File: src/rtl/axi4_lite_manager_if.sv
// AXI4-Lite bus bundle shared by the manager and any subordinate.
// Modport m is the manager side, modport s the subordinate side.
`timescale 1ns/1ps
interface axi4_lite_if #(
    parameter int ADDRESS_WIDTH = 32,
    parameter int DATA_WIDTH    = 32
);
    localparam int STRB_WIDTH = DATA_WIDTH / 8;

    logic [ADDRESS_WIDTH-1:0] awaddr;
    logic [2:0]               awprot;
    logic                     awvalid;
    logic                     awready;
    logic [DATA_WIDTH-1:0]    wdata;
    logic [STRB_WIDTH-1:0]    wstrb;
    logic                     wvalid;
    logic                     wready;
    logic [1:0]               bresp;
    logic                     bvalid;
    logic                     bready;
    logic [ADDRESS_WIDTH-1:0] araddr;
    logic [2:0]               arprot;
    logic                     arvalid;
    logic                     arready;
    logic [DATA_WIDTH-1:0]    rdata;
    logic [1:0]               rresp;
    logic                     rvalid;
    logic                     rready;

    modport m (
        output awaddr, awprot, awvalid, input awready,
        output wdata, wstrb, wvalid, input wready,
        input bresp, bvalid, output bready,
        output araddr, arprot, arvalid, input arready,
        input rdata, rresp, rvalid, output rready
    );

    modport s (
        input awaddr, awprot, awvalid, output awready,
        input wdata, wstrb, wvalid, output wready,
        output bresp, bvalid, input bready,
        input araddr, arprot, arvalid, output arready,
        output rdata, rresp, rvalid, input rready
    );
endinterface

File: src/rtl/axi4_lite_manager.sv
// Single-outstanding AXI4-Lite manager: turns a valid/ready request port into
// AXI4-Lite reads and writes, returning responses in request order.
// Optional macro AXI4_LITE_MANAGER_REQ_BUF_EN adds a one-entry request buffer
// so a new request can be accepted while a transaction is in flight.
`timescale 1ns/1ps
module axi4_lite_manager #(
    parameter int         ADDRESS_WIDTH = 32,
    parameter int         DATA_WIDTH    = 32,
    parameter logic [2:0] PROT          = 3'b000
) (
    input  logic                      clk,
    input  logic                      rst_n,
    input  logic                      req_valid,
    output logic                      req_ready,
    input  logic                      req_write,
    input  logic [ADDRESS_WIDTH-1:0]  req_addr,
    input  logic [DATA_WIDTH-1:0]     req_wdata,
    input  logic [DATA_WIDTH/8-1:0]   req_wstrb,
    output logic                      resp_valid,
    input  logic                      resp_ready,
    output logic                      resp_write,
    output logic [DATA_WIDTH-1:0]     resp_rdata,
    output logic [1:0]                resp_code,
    axi4_lite_if.m                    axi
);
    localparam int STRB_WIDTH = DATA_WIDTH / 8;

    typedef enum logic [2:0] {
        IDLE    = 3'd0,
        WR      = 3'd1,
        WR_RESP = 3'd2,
        RD_ADDR = 3'd3,
        RD_DATA = 3'd4,
        RESP    = 3'd5
    } state_t;

    state_t                   state_q, state_d;
    logic [ADDRESS_WIDTH-1:0] addr_q, addr_d;
    logic [DATA_WIDTH-1:0]    wdata_q, wdata_d;
    logic [STRB_WIDTH-1:0]    wstrb_q, wstrb_d;
    logic                     awvalid_q, awvalid_d;
    logic                     wvalid_q, wvalid_d;
    logic                     arvalid_q, arvalid_d;
    logic                     resp_write_q, resp_write_d;
    logic [DATA_WIDTH-1:0]    resp_rdata_q, resp_rdata_d;
    logic [1:0]               resp_code_q, resp_code_d;

    // Request that starts a new AXI transaction this cycle (direct or buffered)
    logic                     launch;
    logic                     launch_write;
    logic [ADDRESS_WIDTH-1:0] launch_addr;
    logic [DATA_WIDTH-1:0]    launch_wdata;
    logic [STRB_WIDTH-1:0]    launch_wstrb;

`ifdef AXI4_LITE_MANAGER_REQ_BUF_EN
    logic                     buf_valid_q, buf_valid_d;
    logic                     buf_write_q, buf_write_d;
    logic [ADDRESS_WIDTH-1:0] buf_addr_q, buf_addr_d;
    logic [DATA_WIDTH-1:0]    buf_wdata_q, buf_wdata_d;
    logic [STRB_WIDTH-1:0]    buf_wstrb_q, buf_wstrb_d;
    logic                     req_fire;

    // Launch from the buffer when it holds a request and the FSM is free; otherwise bypass from IDLE
    always_comb begin
        req_ready    = !buf_valid_q;
        req_fire     = req_valid && !buf_valid_q;
        launch       = 1'b0;
        launch_write = req_write;
        launch_addr  = req_addr;
        launch_wdata = req_wdata;
        launch_wstrb = req_wstrb;
        buf_valid_d  = buf_valid_q;
        buf_write_d  = buf_write_q;
        buf_addr_d   = buf_addr_q;
        buf_wdata_d  = buf_wdata_q;
        buf_wstrb_d  = buf_wstrb_q;
        if (buf_valid_q && (state_q == IDLE || (state_q == RESP && resp_ready))) begin
            launch       = 1'b1;
            launch_write = buf_write_q;
            launch_addr  = buf_addr_q;
            launch_wdata = buf_wdata_q;
            launch_wstrb = buf_wstrb_q;
            buf_valid_d  = 1'b0;
        end else if (req_fire && state_q == IDLE) begin
            launch = 1'b1;
        end
        // A request arriving while busy parks in the (necessarily empty) buffer
        if (req_fire && state_q != IDLE) begin
            buf_valid_d = 1'b1;
            buf_write_d = req_write;
            buf_addr_d  = req_addr;
            buf_wdata_d = req_wdata;
            buf_wstrb_d = req_wstrb;
        end
    end

    // Buffer storage
    always_ff @(posedge clk or negedge rst_n) begin
        if (!rst_n) begin
            buf_valid_q <= 1'b0;
            buf_write_q <= 1'b0;
            buf_addr_q  <= '0;
            buf_wdata_q <= '0;
            buf_wstrb_q <= '0;
        end else begin
            buf_valid_q <= buf_valid_d;
            buf_write_q <= buf_write_d;
            buf_addr_q  <= buf_addr_d;
            buf_wdata_q <= buf_wdata_d;
            buf_wstrb_q <= buf_wstrb_d;
        end
    end
`else
    // Without a buffer, requests are only taken while idle
    always_comb begin
        req_ready    = (state_q == IDLE);
        launch       = req_valid && (state_q == IDLE);
        launch_write = req_write;
        launch_addr  = req_addr;
        launch_wdata = req_wdata;
        launch_wstrb = req_wstrb;
    end
`endif

    // Next-state and registered-output logic for the transaction FSM
    always_comb begin
        state_d      = state_q;
        addr_d       = addr_q;
        wdata_d      = wdata_q;
        wstrb_d      = wstrb_q;
        awvalid_d    = awvalid_q;
        wvalid_d     = wvalid_q;
        arvalid_d    = arvalid_q;
        resp_write_d = resp_write_q;
        resp_rdata_d = resp_rdata_q;
        resp_code_d  = resp_code_q;
        case (state_q)
            IDLE: begin
            end
            WR: begin
                // AW and W complete independently, in either order or together
                awvalid_d = awvalid_q && !axi.awready;
                wvalid_d  = wvalid_q && !axi.wready;
                if (!awvalid_d && !wvalid_d) begin
                    state_d = WR_RESP;
                end
            end
            WR_RESP: begin
                if (axi.bvalid) begin
                    resp_write_d = 1'b1;
                    resp_rdata_d = '0;
                    resp_code_d  = axi.bresp;
                    state_d      = RESP;
                end
            end
            RD_ADDR: begin
                arvalid_d = arvalid_q && !axi.arready;
                if (!arvalid_d) begin
                    state_d = RD_DATA;
                end
            end
            RD_DATA: begin
                if (axi.rvalid) begin
                    resp_write_d = 1'b0;
                    resp_rdata_d = axi.rdata;
                    resp_code_d  = axi.rresp;
                    state_d      = RESP;
                end
            end
            RESP: begin
                if (resp_ready) begin
                    state_d = IDLE;
                end
            end
            default: state_d = IDLE;
        endcase
        // A launch only happens in IDLE or on the RESP handshake, so it overrides the above
        if (launch) begin
            state_d   = launch_write ? WR : RD_ADDR;
            addr_d    = launch_addr;
            awvalid_d = launch_write;
            wvalid_d  = launch_write;
            arvalid_d = !launch_write;
            if (launch_write) begin
                wdata_d = launch_wdata;
                wstrb_d = launch_wstrb;
            end
        end
    end

    // State and output registers; reset abandons any transaction in flight
    always_ff @(posedge clk or negedge rst_n) begin
        if (!rst_n) begin
            state_q      <= IDLE;
            addr_q       <= '0;
            wdata_q      <= '0;
            wstrb_q      <= '0;
            awvalid_q    <= 1'b0;
            wvalid_q     <= 1'b0;
            arvalid_q    <= 1'b0;
            resp_write_q <= 1'b0;
            resp_rdata_q <= '0;
            resp_code_q  <= '0;
        end else begin
            state_q      <= state_d;
            addr_q       <= addr_d;
            wdata_q      <= wdata_d;
            wstrb_q      <= wstrb_d;
            awvalid_q    <= awvalid_d;
            wvalid_q     <= wvalid_d;
            arvalid_q    <= arvalid_d;
            resp_write_q <= resp_write_d;
            resp_rdata_q <= resp_rdata_d;
            resp_code_q  <= resp_code_d;
        end
    end

    assign axi.awaddr  = addr_q;
    assign axi.awprot  = PROT;
    assign axi.awvalid = awvalid_q;
    assign axi.wdata   = wdata_q;
    assign axi.wstrb   = wstrb_q;
    assign axi.wvalid  = wvalid_q;
    assign axi.bready  = (state_q == WR_RESP);
    assign axi.araddr  = addr_q;
    assign axi.arprot  = PROT;
    assign axi.arvalid = arvalid_q;
    assign axi.rready  = (state_q == RD_DATA);

    assign resp_valid  = (state_q == RESP);
    assign resp_write  = resp_write_q;
    assign resp_rdata  = resp_rdata_q;
    assign resp_code   = resp_code_q;
endmodule

File: src/flat_wrapper.sv
// flat-port wrapper written by rule: the top's interface ports become plain ports
module axi4_lite_manager_flat 
#(
    parameter int         ADDRESS_WIDTH = 32,
    parameter int         DATA_WIDTH    = 32,
    parameter logic [2:0] PROT          = 3'b000
)
  (clk, rst_n, req_valid, req_ready, req_write, req_addr, req_wdata, req_wstrb, resp_valid, resp_ready, resp_write, resp_rdata, resp_code, axi_awaddr, axi_awprot, axi_awvalid, axi_awready, axi_wdata, axi_wstrb, axi_wvalid, axi_wready, axi_bresp, axi_bvalid, axi_bready, axi_araddr, axi_arprot, axi_arvalid, axi_arready, axi_rdata, axi_rresp, axi_rvalid, axi_rready);
  axi4_lite_if #(.ADDRESS_WIDTH(ADDRESS_WIDTH), .DATA_WIDTH(DATA_WIDTH)) axi_i ();
  input  logic clk;
  input  logic rst_n;
  input  logic req_valid;
  output logic req_ready;
  input  logic req_write;
  input  logic [ADDRESS_WIDTH-1:0] req_addr;
  input  logic [DATA_WIDTH-1:0] req_wdata;
  input  logic [DATA_WIDTH/8-1:0] req_wstrb;
  output logic resp_valid;
  input  logic resp_ready;
  output logic resp_write;
  output logic [DATA_WIDTH-1:0] resp_rdata;
  output logic [1:0] resp_code;
  output wire logic [$bits(axi_i.awaddr)-1:0] axi_awaddr;
  output wire logic [$bits(axi_i.awprot)-1:0] axi_awprot;
  output wire logic [$bits(axi_i.awvalid)-1:0] axi_awvalid;
  input wire logic [$bits(axi_i.awready)-1:0] axi_awready;
  output wire logic [$bits(axi_i.wdata)-1:0] axi_wdata;
  output wire logic [$bits(axi_i.wstrb)-1:0] axi_wstrb;
  output wire logic [$bits(axi_i.wvalid)-1:0] axi_wvalid;
  input wire logic [$bits(axi_i.wready)-1:0] axi_wready;
  input wire logic [$bits(axi_i.bresp)-1:0] axi_bresp;
  input wire logic [$bits(axi_i.bvalid)-1:0] axi_bvalid;
  output wire logic [$bits(axi_i.bready)-1:0] axi_bready;
  output wire logic [$bits(axi_i.araddr)-1:0] axi_araddr;
  output wire logic [$bits(axi_i.arprot)-1:0] axi_arprot;
  output wire logic [$bits(axi_i.arvalid)-1:0] axi_arvalid;
  input wire logic [$bits(axi_i.arready)-1:0] axi_arready;
  input wire logic [$bits(axi_i.rdata)-1:0] axi_rdata;
  input wire logic [$bits(axi_i.rresp)-1:0] axi_rresp;
  input wire logic [$bits(axi_i.rvalid)-1:0] axi_rvalid;
  output wire logic [$bits(axi_i.rready)-1:0] axi_rready;
  assign axi_awaddr = axi_i.awaddr;
  assign axi_awprot = axi_i.awprot;
  assign axi_awvalid = axi_i.awvalid;
  assign axi_i.awready = axi_awready;
  assign axi_wdata = axi_i.wdata;
  assign axi_wstrb = axi_i.wstrb;
  assign axi_wvalid = axi_i.wvalid;
  assign axi_i.wready = axi_wready;
  assign axi_i.bresp = axi_bresp;
  assign axi_i.bvalid = axi_bvalid;
  assign axi_bready = axi_i.bready;
  assign axi_araddr = axi_i.araddr;
  assign axi_arprot = axi_i.arprot;
  assign axi_arvalid = axi_i.arvalid;
  assign axi_i.arready = axi_arready;
  assign axi_i.rdata = axi_rdata;
  assign axi_i.rresp = axi_rresp;
  assign axi_i.rvalid = axi_rvalid;
  assign axi_rready = axi_i.rready;
  axi4_lite_manager #(.ADDRESS_WIDTH(ADDRESS_WIDTH), .DATA_WIDTH(DATA_WIDTH), .PROT(PROT)) u_core (.clk(clk), .rst_n(rst_n), .req_valid(req_valid), .req_ready(req_ready), .req_write(req_write), .req_addr(req_addr), .req_wdata(req_wdata), .req_wstrb(req_wstrb), .resp_valid(resp_valid), .resp_ready(resp_ready), .resp_write(resp_write), .resp_rdata(resp_rdata), .resp_code(resp_code), .axi(axi_i));
endmodule
File: config.mk
export PLATFORM = ihp-sg13g2
export DESIGN_NAME = axi4_lite_manager_flat
export DESIGN_NICKNAME = d
export VERILOG_FILES = /design/src/rtl/axi4_lite_manager_if.sv /design/src/rtl/axi4_lite_manager.sv /design/src/flat_wrapper.sv
export SDC_FILE = /design/constraint.sdc
export NUM_CORES = 1
export LEC_CHECK = 0
export ABC_AREA = 1
export BUFFER_PORTS_ARGS = -buffer_cell sg13g2_buf_4
export CAP_MARGIN = 5
export CORE_MARGIN = 22
export CORE_UTILIZATION = 45
export CTS_BUF_LIST = sg13g2_buf_8
export CTS_CLUSTER_SIZE = 6
export DETAILED_ROUTE_END_ITERATION = 10
export PLACE_DENSITY = 0.9
export REMOVE_ABC_BUFFERS = 1
export SYNTH_ARGS = -nofsm -noshare
export SYNTH_HDL_FRONTEND = slang
export SYNTH_SLANG_ARGS = --single-unit
File: constraint.sdc
create_clock -name clk -period 3.67 [get_ports clk]
set_clock_uncertainty 0.2 [all_clocks]
set_input_delay 0.734 -clock clk [delete_from_list [all_inputs] [get_ports clk]]
set_output_delay 0.734 -clock clk [all_outputs]
set_load 0.1 [all_outputs]
==> run summary, run 1 <==
The Metal4 layer usage reported by global route came out at 0. Setup repair after global routing left no endpoint under its margin. The average footprint of a synthesized cell is 20.88 um^2. The max-fanout violation count is 1.

The max-slew violation total from the final report is 0. After clock tree synthesis, the repair step resized 0 gates. Summed over all layers, the global routing overflow is 0. The first-pass GRT wire length came out at 31.26 mm. The number of well-tap cells placed is 0. The overall routing resource usage came out at 0.09073. The total power divided by cell area is 603.3 nW/um^2.

The worst-margin pin slew is 0.3000 ns. The total of fill cells in the finished design is 763. The distinct cell type count after synthesis is 21. 262 I/O pins were placed. The final reports fail on fanout limit. The floorplan die width came out at 179.7 um. CTS placed an instance of buf_8 at the clock tree root.

VDD sags by at most 4.015 mV. The number of synthesized register bits is 109. The routed design could run at a clock period as short as 1.926 ns.

The final HPWL from detailed placement is 18.38 mm. The routing layer with the top usage in global route is Metal2. The part of the cycle the worst path needs came out at 0.5248. The worst min-delay path class is flop to flop.

The data arrival time of the critical path came out at 0.99 ns. The share of post-route cells with drive strength above 1 came out at 0.4197. The routability congestion estimate came out at 0.5926.

The floorplan has 35 rows. After the first detailed-routing iteration, the DRC count stood at 169. The share of the Yosys chip area taken by registers is 0.6441. The DRC violations left is 0.

Of all nets on the critical path, the largest fanout is 7. The starting utilization of the core area is 0.4629. For this run, global-route usage on Metal2 was measured as 0.2289. In this run the number of H-tree levels came out at 4. The worst register-to-register path ends at u_core.axi.wdata[7]. The per-cell via count in the routed design came out at 5.327. The number of global-route vias before repair is 3879. The total via count after detailed routing is 3516. The worst register-to-register path begins at u_core.state_q[2]. The core area is 17910 um^2.

The initial antenna violation count came out at 0. The netlist area before placement came out at 8290 um^2. The data required time of the critical path came out at 2.74 ns. During placement, the flow inserted port buffers numbering 255. The final setup violation count came out at 0. TritonCTS built the clock tree. The total wire length after detailed routing is 21.81 mm.

The leakage power total is 481.5 nW. The critical path class is flop to primary output. The die span in y came out at 179.7 um. The critical path endpoint is axi_rready. The worst-case reg-to-reg path depth is 5. The worst register-to-register path has a setup slack of 1.99 ns. The overall power after layout came out at 7.397 mW.

The flow ran to the end, but the final reports show violations. The sum of negative setup slack came out at 0 ns. The worst setup path is launched from a flop. The die covers 32300 um^2.

The reported max-cap violation count is 0. The hold buffer count at cts came out at 0. For this run, global-route usage on Metal3 was measured as 0.1438. The area growth from synthesis to final layout came out at 47.91%. The total of warnings raised by yosys came out at 1. The clock latency of the later-clocked register in the worst-skew pair is 0.23 ns. The routed wire length per instance came out at 33.05 um. Clock tree synthesis inserted a total of 17 buffers. The detailed-routing iteration count for the pre-antenna-repair pass came out at 4. For this run, the leading register cell type out of synthesis is dfrbpq_1.

The cell count after synthesis is 397. The worst-case clock buffer depth is 2. The worst setup path is captured at a primary output. The worst slew margin relative to its limit came out at 0.8804. The pin count of the biggest net entering global routing is 17. The clock edge transition at the registers on the reported setup and hold paths came out at 0.03 ns. The achievable frequency came out at 0.5192 GHz. The critical path starts at u_core.state_q[0]. The count of final hold-check violations came out at 0. The total number of clock tree sinks came out at 109. The count of nets left with antenna violations once routing finished came out at 0. The post-CTS setup buffer count is 0. The final layout contains 773 nets.

The number of diodes is 0.
==> worst min-delay path by stage <==
stage	slack, ns	cells past startpoint	startpoint	endpoint
finish	0.09	2	u_core.resp_rdata[29]	u_core.resp_rdata[29]
global route	0.11	2	u_core.resp_rdata[30]	u_core.resp_rdata[30]
CTS	0.1	2	u_core.resp_rdata[7]	u_core.resp_rdata[7]
detailed placement	0.08	2	u_core.resp_rdata[5]	u_core.resp_rdata[5]
global placement	0.08	2	u_core.resp_rdata[28]	u_core.resp_rdata[28]
floorplan	0.14	2	u_core.state_q[0]	u_core.state_q[0]
==> synthesized netlist by cell type (2+ instances only) <==
master | instances | area share
a21oi_1 | 4 | 0.0044
nand3_1 | 10 | 0.011
mux2_1 | 68 | 0.15
nor2_1 | 7 | 0.0061
nor2b_1 | 3 | 0.0033
buf_4 | 7 | 0.012
buf_2 | 5 | 0.0055
nand2_1 | 115 | 0.10
inv_1 | 11 | 0.0072
nand3b_1 | 2 | 0.0031
nand2b_1 | 3 | 0.0033
dfrbpq_1 | 109 | 0.64
nor2_2 | 2 | 0.0026
buf_1 | 41 | 0.036
o21ai_1 | 4 | 0.0044
==> power by group <==
| part | internal [mW] | switching, mW | total [mW] |
|---|---|---|---|
| clock | 0.340 | 0.283 | 0.624 |
| combinational | 1.11 | 3.03 | 4.14 |
| sequential | 2.37 | 0.257 | 2.63 |
| total | 3.83 | 3.57 | 7.40 |
==> routing by layer <==
| layer | up-vias | part of all wire | wire, um |
|---|---|---|---|
| Metal1 | 1853 | - | - |
| Metal2 | 1632 | 0.54 | 11730 |
| Metal3 | 31 | 0.46 | 9959 |
| Metal4 | 0 | 0.0056 | 122 |
| Metal5 | - | 0 | 0 |
==> per-stage QoR <==
| step | setup WS [ns] | area (um^2) | utilization | hold slack [ns] | instances |
|---|---|---|---|---|---|
| after floorplan | 0.7592 | 7882 | - | 0.1352 | 349 |
| after global placement | 1.638 | 11840 | 0.6614 | 0.07888 | 640 |
| after detailed placement | 1.603 | 11840 | 0.6614 | 0.08433 | 640 |
| after CTS | 1.726 | 12260 | 0.6847 | 0.09510 | 660 |
| after global routing | 1.672 | 12260 | 0.6847 | 0.1067 | 660 |
| final | 1.744 | 12260 | 0.6847 | 0.09061 | 660 |
==> logic make-up (layout without fill, tap and decap cells) <==
kind of cell / Yosys count / after routing / share of synthesized area
and+or+nand+nor: 146 / 146 / 0.1357
DFF: 109 / 109 / 0.6441
AOI/OAI and AO/OA: 8 / 8 / 0.008755
buffers and inverters: 65 / 323 / 0.06172
other: 1 / 6 / 0.0008755
muxes: 68 / 68 / 0.1488
==> critical path: stages, from the launching register on <==
cell and delay (ns):
dfrbpq_1 0.24, nor2_2 0.11, nand2_2 0.14, inv_1 0.08
buf_4 0.18
==> final cells by class <==
| class | instances | area, um^2 | share of cell area |
|---|---|---|---|
| sequential | 109 | 5340 | 0.4355 |
| timing repair buffer | 291 | 3963 | 0.3232 |
| multi-input combinational | 222 | 2431 | 0.1983 |
| clock buffer | 17 | 401.0 | 0.03270 |
| inverter | 12 | 67.13 | 0.005475 |
| tie | 6 | 43.55 | 0.003551 |
| clock inverter | 3 | 16.33 | 0.001332 |
==> cells in the final DEF (no fill, tap or decap), drive strengths merged <==
cell,n
nor2b,3
nor4,1
dfrbpq,109
mux2,68
nand2b,3
nand2,116
buf,308
nor3,2
a21oi,4
nand3b,2
nand3,10
tielo,6
inv,15
nor2,9
o21ai,4
==> sequential cells by signal (all words and copies together) (netlist names) <==
signal / cells
u_core.axi.araddr: 32
u_core.axi.wdata: 32
u_core.resp_rdata: 32
u_core.axi.wstrb: 4
u_core.state_q: 3
u_core.resp_code: 2
u_core.axi.arvalid: 1
u_core.axi.awvalid: 1
u_core.axi.wvalid: 1
u_core.resp_write: 1
Note: power is estimated with default switching activity, not from simulation.
==> run 2, diff against run 1 <==
--- a/config.mk
+++ b/config.mk
@@ -9,7 +9,7 @@
 export BUFFER_PORTS_ARGS = -buffer_cell sg13g2_buf_4
 export CAP_MARGIN = 5
 export CORE_MARGIN = 22
-export CORE_UTILIZATION = 45
+export CORE_UTILIZATION = 43
 export CTS_BUF_LIST = sg13g2_buf_8
 export CTS_CLUSTER_SIZE = 6
 export DETAILED_ROUTE_END_ITERATION = 10
==> constraint.sdc (replaced) <==
create_clock -name clk -period 1.6 [get_ports clk]
set_clock_uncertainty 0.2 [all_clocks]
set_input_delay 0.32 -clock clk [delete_from_list [all_inputs] [get_ports clk]]
set_output_delay 0.32 -clock clk [all_outputs]
set_load 0.1 [all_outputs]
==> run summary, run 2 (synthesis results as in run 1) <==
Leaving out fill and tap cells, the most frequent cell in the layout is buf_4. The DRC violations left came out at 0. For this run, the total global-route usage over all layers was measured as 0.08869. The floorplan die width is 182.9 um. For this configuration, the core starts out at a cell density of 0.4392. The finished cells cover 12390 um^2.

The remaining number of nets flagged by the antenna check after routing is 0. The number of global-route vias before repair is 4017. The area growth from synthesis to final layout came out at 49.51%. The data arrival time of the critical path is 0.98 ns. The CTS H-tree depth came out at 4.

The total area inside the core boundary comes to 18880 um^2. The worst-case clock buffer depth is 2. The element type at the critical path start is a flop. The reported max-cap violation count came out at 0. The achievable frequency is 0.6662 GHz. Routed signal wires occupy layers up through Metal4. The count of placed standard cells in the final layout, fillers left out is 670. Summed over all layers, the global routing overflow is 0. Traced cell by cell, the critical path runs through nor2_2 -> nand2_2 -> inv_1 -> buf_4. The clock latency of the later-clocked register in the worst-skew pair is 0.23 ns.

The clock edge transition at the registers on the reported setup and hold paths is 0.03 ns. The run finished, with violations left. The hold buffer count at cts came out at 0.

From bottom edge to top edge, the die measures 182.9 um. The tree is rooted in a buf_8. The final HPWL from detailed placement is 18.92 mm. The number of diodes is 0. The total die area came out at 33430 um^2.

The max-slew violation total from the final report came out at 0. The per-cell via count in the routed design is 5.351. The worst setup path is captured at a primary output. The initial antenna violation count came out at 0. After the last flow step, the layout net total stands at 783.

The routed length on Metal3 is 10.48 mm. In this run the worst path has a maximum fanout of 7. After detailed placement, the design holds a cell count of 650. The cell with the largest stage delay on the worst path is dfrbpq_1.

The worst slew margin relative to its limit is 0.8933. The post-placement cell area is 11970 um^2. The share of the core filled with cells is 0.6566. The clock period could shrink to 1.501 ns. The number of DRC markers in iteration 0 is 122. The count of final hold-check violations is 0. The first global-routing pass estimated 32.41 mm of wire. The cell row count came out at 36. Setup violations remaining at the end of the flow were counted as 0. The critical path class is flop to primary output. For this block, wires on Metal2 add up to 11.43 mm. The final reports fail on fanout limit. Wire segments on Metal4 add up to 171 um in the final route. The number of well-tap cells placed came out at 0. The library cells used most frequently in the layout, excluding fill and tap cells, are 261 x buf_4, 115 x nand2_1, 109 x dfrbpq_1.

TritonCTS built the clock tree. The total wire length after detailed routing came out at 22.08 mm. The pin count of the biggest net entering global routing is 17. The leakage power total came out at 531.6 nW. The number of gates resized after CTS was 0. The total power divided by cell area is 1375 nW/um^2. The share of post-route cells with drive strength above 1 is 0.4358. The max-fanout violation count is 1. In this run the tool buffered the top-level ports with 255 buffer cells. The routed wire length per instance is 32.95 um. The highest ir drop seen on vdd is 17.91 mV. Counting the buffers created by CTS gives 17. The total number of clock tree sinks came out at 109.

The total via count after detailed routing is 3585. The tightest min-delay check is of the primary input to flop type. The number of top-level pins is 262.

The routability congestion estimate came out at 0.6511. The worst-margin pin slew is 0.2675 ns. The sum of negative setup slack is 0 ns.

Setup repair after global routing left no endpoint under its margin. STA puts the critical path data required time at 1.08 ns. The part of the cycle the worst path needs is 0.9381.

The detailed-routing iteration count for the pre-antenna-repair pass came out at 4. The stage delay of the slowest cell on the critical path is 0.25 ns. The post-CTS setup buffer count came out at 0.
-- run 2: final timing paths --
path,start,endpoint,slack [ns],depth (start not counted)
setup / recovery,u_core.state_q[0],axi_rready,0.1,4
hold / removal,axi_rdata[10],u_core.resp_rdata[10],0.06,3
setup reg to reg,u_core.state_q[0],u_core.resp_rdata[28],0.11,10
hold reg to reg,u_core.resp_rdata[10],u_core.resp_rdata[10],0.09,2
max in group asynchronous,rst_n,u_core.resp_rdata[22],0.61,4
min in group asynchronous,rst_n,u_core.axi.wdata[1],0.22,2
-- run 2: worst max-delay path: cells and delay by family (launching register included) --
family                 cells  cell delay (ns)
buffers and inverters      2             0.25
DFF                        1             0.25
and+or+nand+nor            2             0.25
-- run 2: routing by layer --
layer / global-route usage / vias up
Metal5: 0 / -
Metal4: 0 / 0
Metal3: 0.1486 / 41
Metal2: 0.2130 / 1664
Metal1: - / 1880
-- run 2: where the power goes --
part / total (mW) / internal [mW] / switching [mW]
Clock: 1.41 / 0.780 / 0.627
Combinational: 9.59 / 2.60 / 7.00
Sequential: 6.04 / 5.44 / 0.596
Total: 17.0 / 8.82 / 8.22
-- run 2: area by class of cell --
cell class	instances	area, um^2
tie	6	43.55
clock buffer	17	401.0
inverter	12	67.13
fill	851	6483
clock inverter	3	16.33
multi-input combinational	222	2431
timing repair buffer	301	4095
sequential	109	5340
-- run 2: through the flow --
step	power (mW)	setup slack, ns	hold WS [ns]
after floorplan	12.83	-1.311	0.1352
final	17.04	0.09899	0.05595
after detailed placement	15.69	0.1123	0.08556
after global placement	15.53	0.1734	0.08094
after global routing	17.57	0.02167	0.04213
after CTS	17.12	0.1001	0.04601
==> run 3, diff against run 2 <==
--- a/config.mk
+++ b/config.mk
@@ -6,14 +6,15 @@
 export NUM_CORES = 1
 export LEC_CHECK = 0
 export ABC_AREA = 1
-export BUFFER_PORTS_ARGS = -buffer_cell sg13g2_buf_4
 export CAP_MARGIN = 5
 export CORE_MARGIN = 22
-export CORE_UTILIZATION = 43
+export CORE_UTILIZATION = 45
 export CTS_BUF_LIST = sg13g2_buf_8
 export CTS_CLUSTER_SIZE = 6
 export DETAILED_ROUTE_END_ITERATION = 10
-export PLACE_DENSITY = 0.9
+export DONT_BUFFER_PORTS = 1
+export HOLD_SLACK_MARGIN = 0.08
+export PLACE_DENSITY = 0.75
 export REMOVE_ABC_BUFFERS = 1
 export SYNTH_ARGS = -nofsm -noshare
 export SYNTH_HDL_FRONTEND = slang
==> constraint.sdc (replaced) <==
create_clock -name clk -period 1.3 [get_ports clk]
set_clock_uncertainty 0.2 [all_clocks]
set_input_delay 0.26 -clock clk [delete_from_list [all_inputs] [get_ports clk]]
set_output_delay 0.26 -clock clk [all_outputs]
set_load 0.1 [all_outputs]
==> run summary, run 3 (synthesis results as in run 1) <==
The remaining number of nets flagged by the antenna check after routing came out at 0. The number of top-level pins is 262. The final critical-path required period came out at 1.282 ns.

The total power divided by cell area is 1721 nW/um^2. The critical path class is flop to primary output. Of the total power, the share spent switching nets is 0.4923. The flow ran to the end, but the final reports show violations. The clock edge transition at the registers on the reported setup and hold paths is 0.04 ns. The worst slew margin relative to its limit came out at 0.8180. The max-fanout violation count is 1. The worst setup path is captured at a primary output. Detailed placement finished with a half-perimeter wire length of 14.93 mm. Input and output buffers added on the ports amount to 0. The total of fill cells in the finished design is 731. Setup repair after global routing could not meet its margin everywhere. The routability congestion estimate is 0.6118. No sink is reached through more buffers than the 2 on the longest clock path. The routed length on Metal3 is 10.68 mm. The post-placement cell area is 9460 um^2. The cell internal power dissipation is 10.38 mW. The element type at the critical path start is a flop. Of the total power, registers draw 0.350. Clock latency on the worst-skew pair, taken at its later pin, is 0.23 ns.

The tightest hold margin came out at -0.06228 ns. After the last flow step, the layout net total stands at 740. The overall power after layout came out at 20.45 mW. The overall routing resource usage came out at 0.08836. The sum of Metal4 wire segment lengths after detailed routing is 464 um. The final route contains 3623 vias. Compared with the post-synthesis result, the final layout area differs by 43.34%. In the final timing run, aggregate negative setup slack is 0 ns. The share of the core filled with cells came out at 0.6635. The Metal2 wire length is 11.10 mm. The data required time of the critical path is 0.84 ns. The pin count of the biggest net entering global routing is 110. The footprint of the flip-flops and latches came out at 5345 um^2. The total number of clock tree sinks is 109. The worst-margin pin slew came out at 0.4564 ns. The worst min-delay path class is primary input to async pin. The CTS H-tree depth came out at 4.

The detailed-routing iteration count for the pre-antenna-repair pass came out at 4. For this floorplan the total number of well-tap instances is 0. Of the total power, combinational logic draws 0.564.

The top cell types in the final layout, fill and taps aside, are 112 x nand2_1, 106 x dfrbpq_1, 105 x dlygate4sd3_1. The DRC violations left came out at 0. The data arrival time of the critical path came out at 0.82 ns. The max-slew violation total from the final report is 0.

The clock network power share came out at 0.086. The cell row count is 35. The tool flagged a number of max-cap violations equal to 0. Dividing the detail-routed wire length by the instance count gives 35.47 um.

TritonCTS created 17 clock buffers. The buffer cell driving the clock tree root is buf_8. The total die area is 32300 um^2. The initial antenna violation count is 0. The share of post-route cells with drive strength above 1 came out at 0.2679. The slack of the worst reg-to-reg path came out at 0.02 ns. The remaining global-route overflow is 0. Of all nets on the critical path, the largest fanout is 7. The leakage power total is 511.1 nW.

The number of DRC markers in iteration 0 came out at 186. Setup violations remaining at the end of the flow were counted as 0. For this block, the routed nets add up to 22.24 mm of wire. The area of the multi-input gates is 2457 um^2.

The count of final hold-check violations came to 42. The core area came out at 17910 um^2. The die span in y is 179.7 um. The stage delay of the slowest cell on the critical path came out at 0.22 ns. The number of antenna diodes in the final layout is 0. The floorplan die width is 179.7 um.

The starting utilization of the core area is 0.4629. The switching power is 10.07 mW. The final instance area came out at 11880 um^2. The highest ir drop seen on vdd came out at 15.59 mV. The CTS tree is done. The cell with the largest stage delay on the worst path is dfrbpq_2. The number of buffers and inverters on the critical path is 2.

In the routed layout, each cell is associated on average with a via count of 5.778. The critical path goes through nor2_2 -> nand2_2 -> inv_2 -> buf_8. The final reports fail on hold timing, fanout limit. The achievable frequency is 0.7802 GHz. The number of global-route vias before repair was 3792. Among cell families on the critical path, the largest total delay comes from flip-flops. The first-pass GRT wire length is 30.78 mm. Leaving out fill and tap cells, the most frequent cell in the layout is nand2_1. The part of the cycle the worst path needs is 0.9859.
-- run 3: cell count changes in the layout (fill, tap and decap cells not counted), sizes merged --
cell,change
dlygate4sd3,+105
buf,-148
-- run 3: power by group through the flow --
stage,logic (mW),registers [mW],clock network (mW)
floorplan,1.76,14.0,0
global placement,10.8,7.11,0
detailed placement,10.9,7.16,0
CTS,11.2,7.14,1.79
global route,11.9,7.26,1.90
finish,11.5,7.15,1.77
-- run 3: final timing paths --
| kind | cells after the start | to | start |
|---|---|---|---|
| max | 4 | axi_rready | u_core.state_q[1] |
| min | 0 | u_core.resp_rdata[26] | rst_n |
| max reg2reg | 8 | u_core.resp_rdata[2] | u_core.state_q[1] |
| min reg2reg | 2 | u_core.resp_rdata[22] | u_core.resp_rdata[22] |
| max in group asynchronous | 0 | u_core.resp_rdata[29] | rst_n |
| min in group clk | 2 | u_core.axi.arvalid | req_valid |
-- run 3: final cells by class --
type / count / area share
sequential: 109 / 0.4498
clock inverter: 3 / 0.001374
inverter: 12 / 0.006108
clock buffer: 17 / 0.03375
tie: 6 / 0.003665
timing repair buffer: 258 / 0.2985
multi-input combinational: 222 / 0.2067
-- run 3: routing by layer --
layer   track usage  vias up  share of wire
Metal1            -     1791              -
Metal2       0.2084     1756           0.50
Metal3       0.1500       76           0.48
Metal4     0.001571        0          0.021
Metal5            0        -              0
-- run 3: metrics by stage --
step / setup slack (ns) / std cells / hold WS (ns)
floorplan: -1.611 / 349 / 0.1352
global placement: 0.03454 / 489 / 0.08065
detailed placement: -0.01114 / 489 / 0.08116
CTS: -0.01301 / 615 / -0.03848
global route: -0.03775 / 627 / -0.05542
finish: 0.01833 / 627 / -0.06228
-- run 3: worst register-to-register path, stage delays in order (launching register included) --
cell      delay (ns)
dfrbpq_2        0.22
nor2_2          0.10
nand2_2         0.10
buf_1           0.09
nor2_2          0.06
buf_8           0.09
buf_1           0.13
nand2_1         0.09
nand2_1         0.05
-- run 3: timing repair --
action | 4_1_cts | 5_1_grt
resized for setup | 11 | 20
setup buffers | 3 | 10
endpoints found under the setup margin | 39 | 62
pin swaps | 2 | 3
hold buffers | 103 | 2
endpoints found under the hold margin | 215 | 68
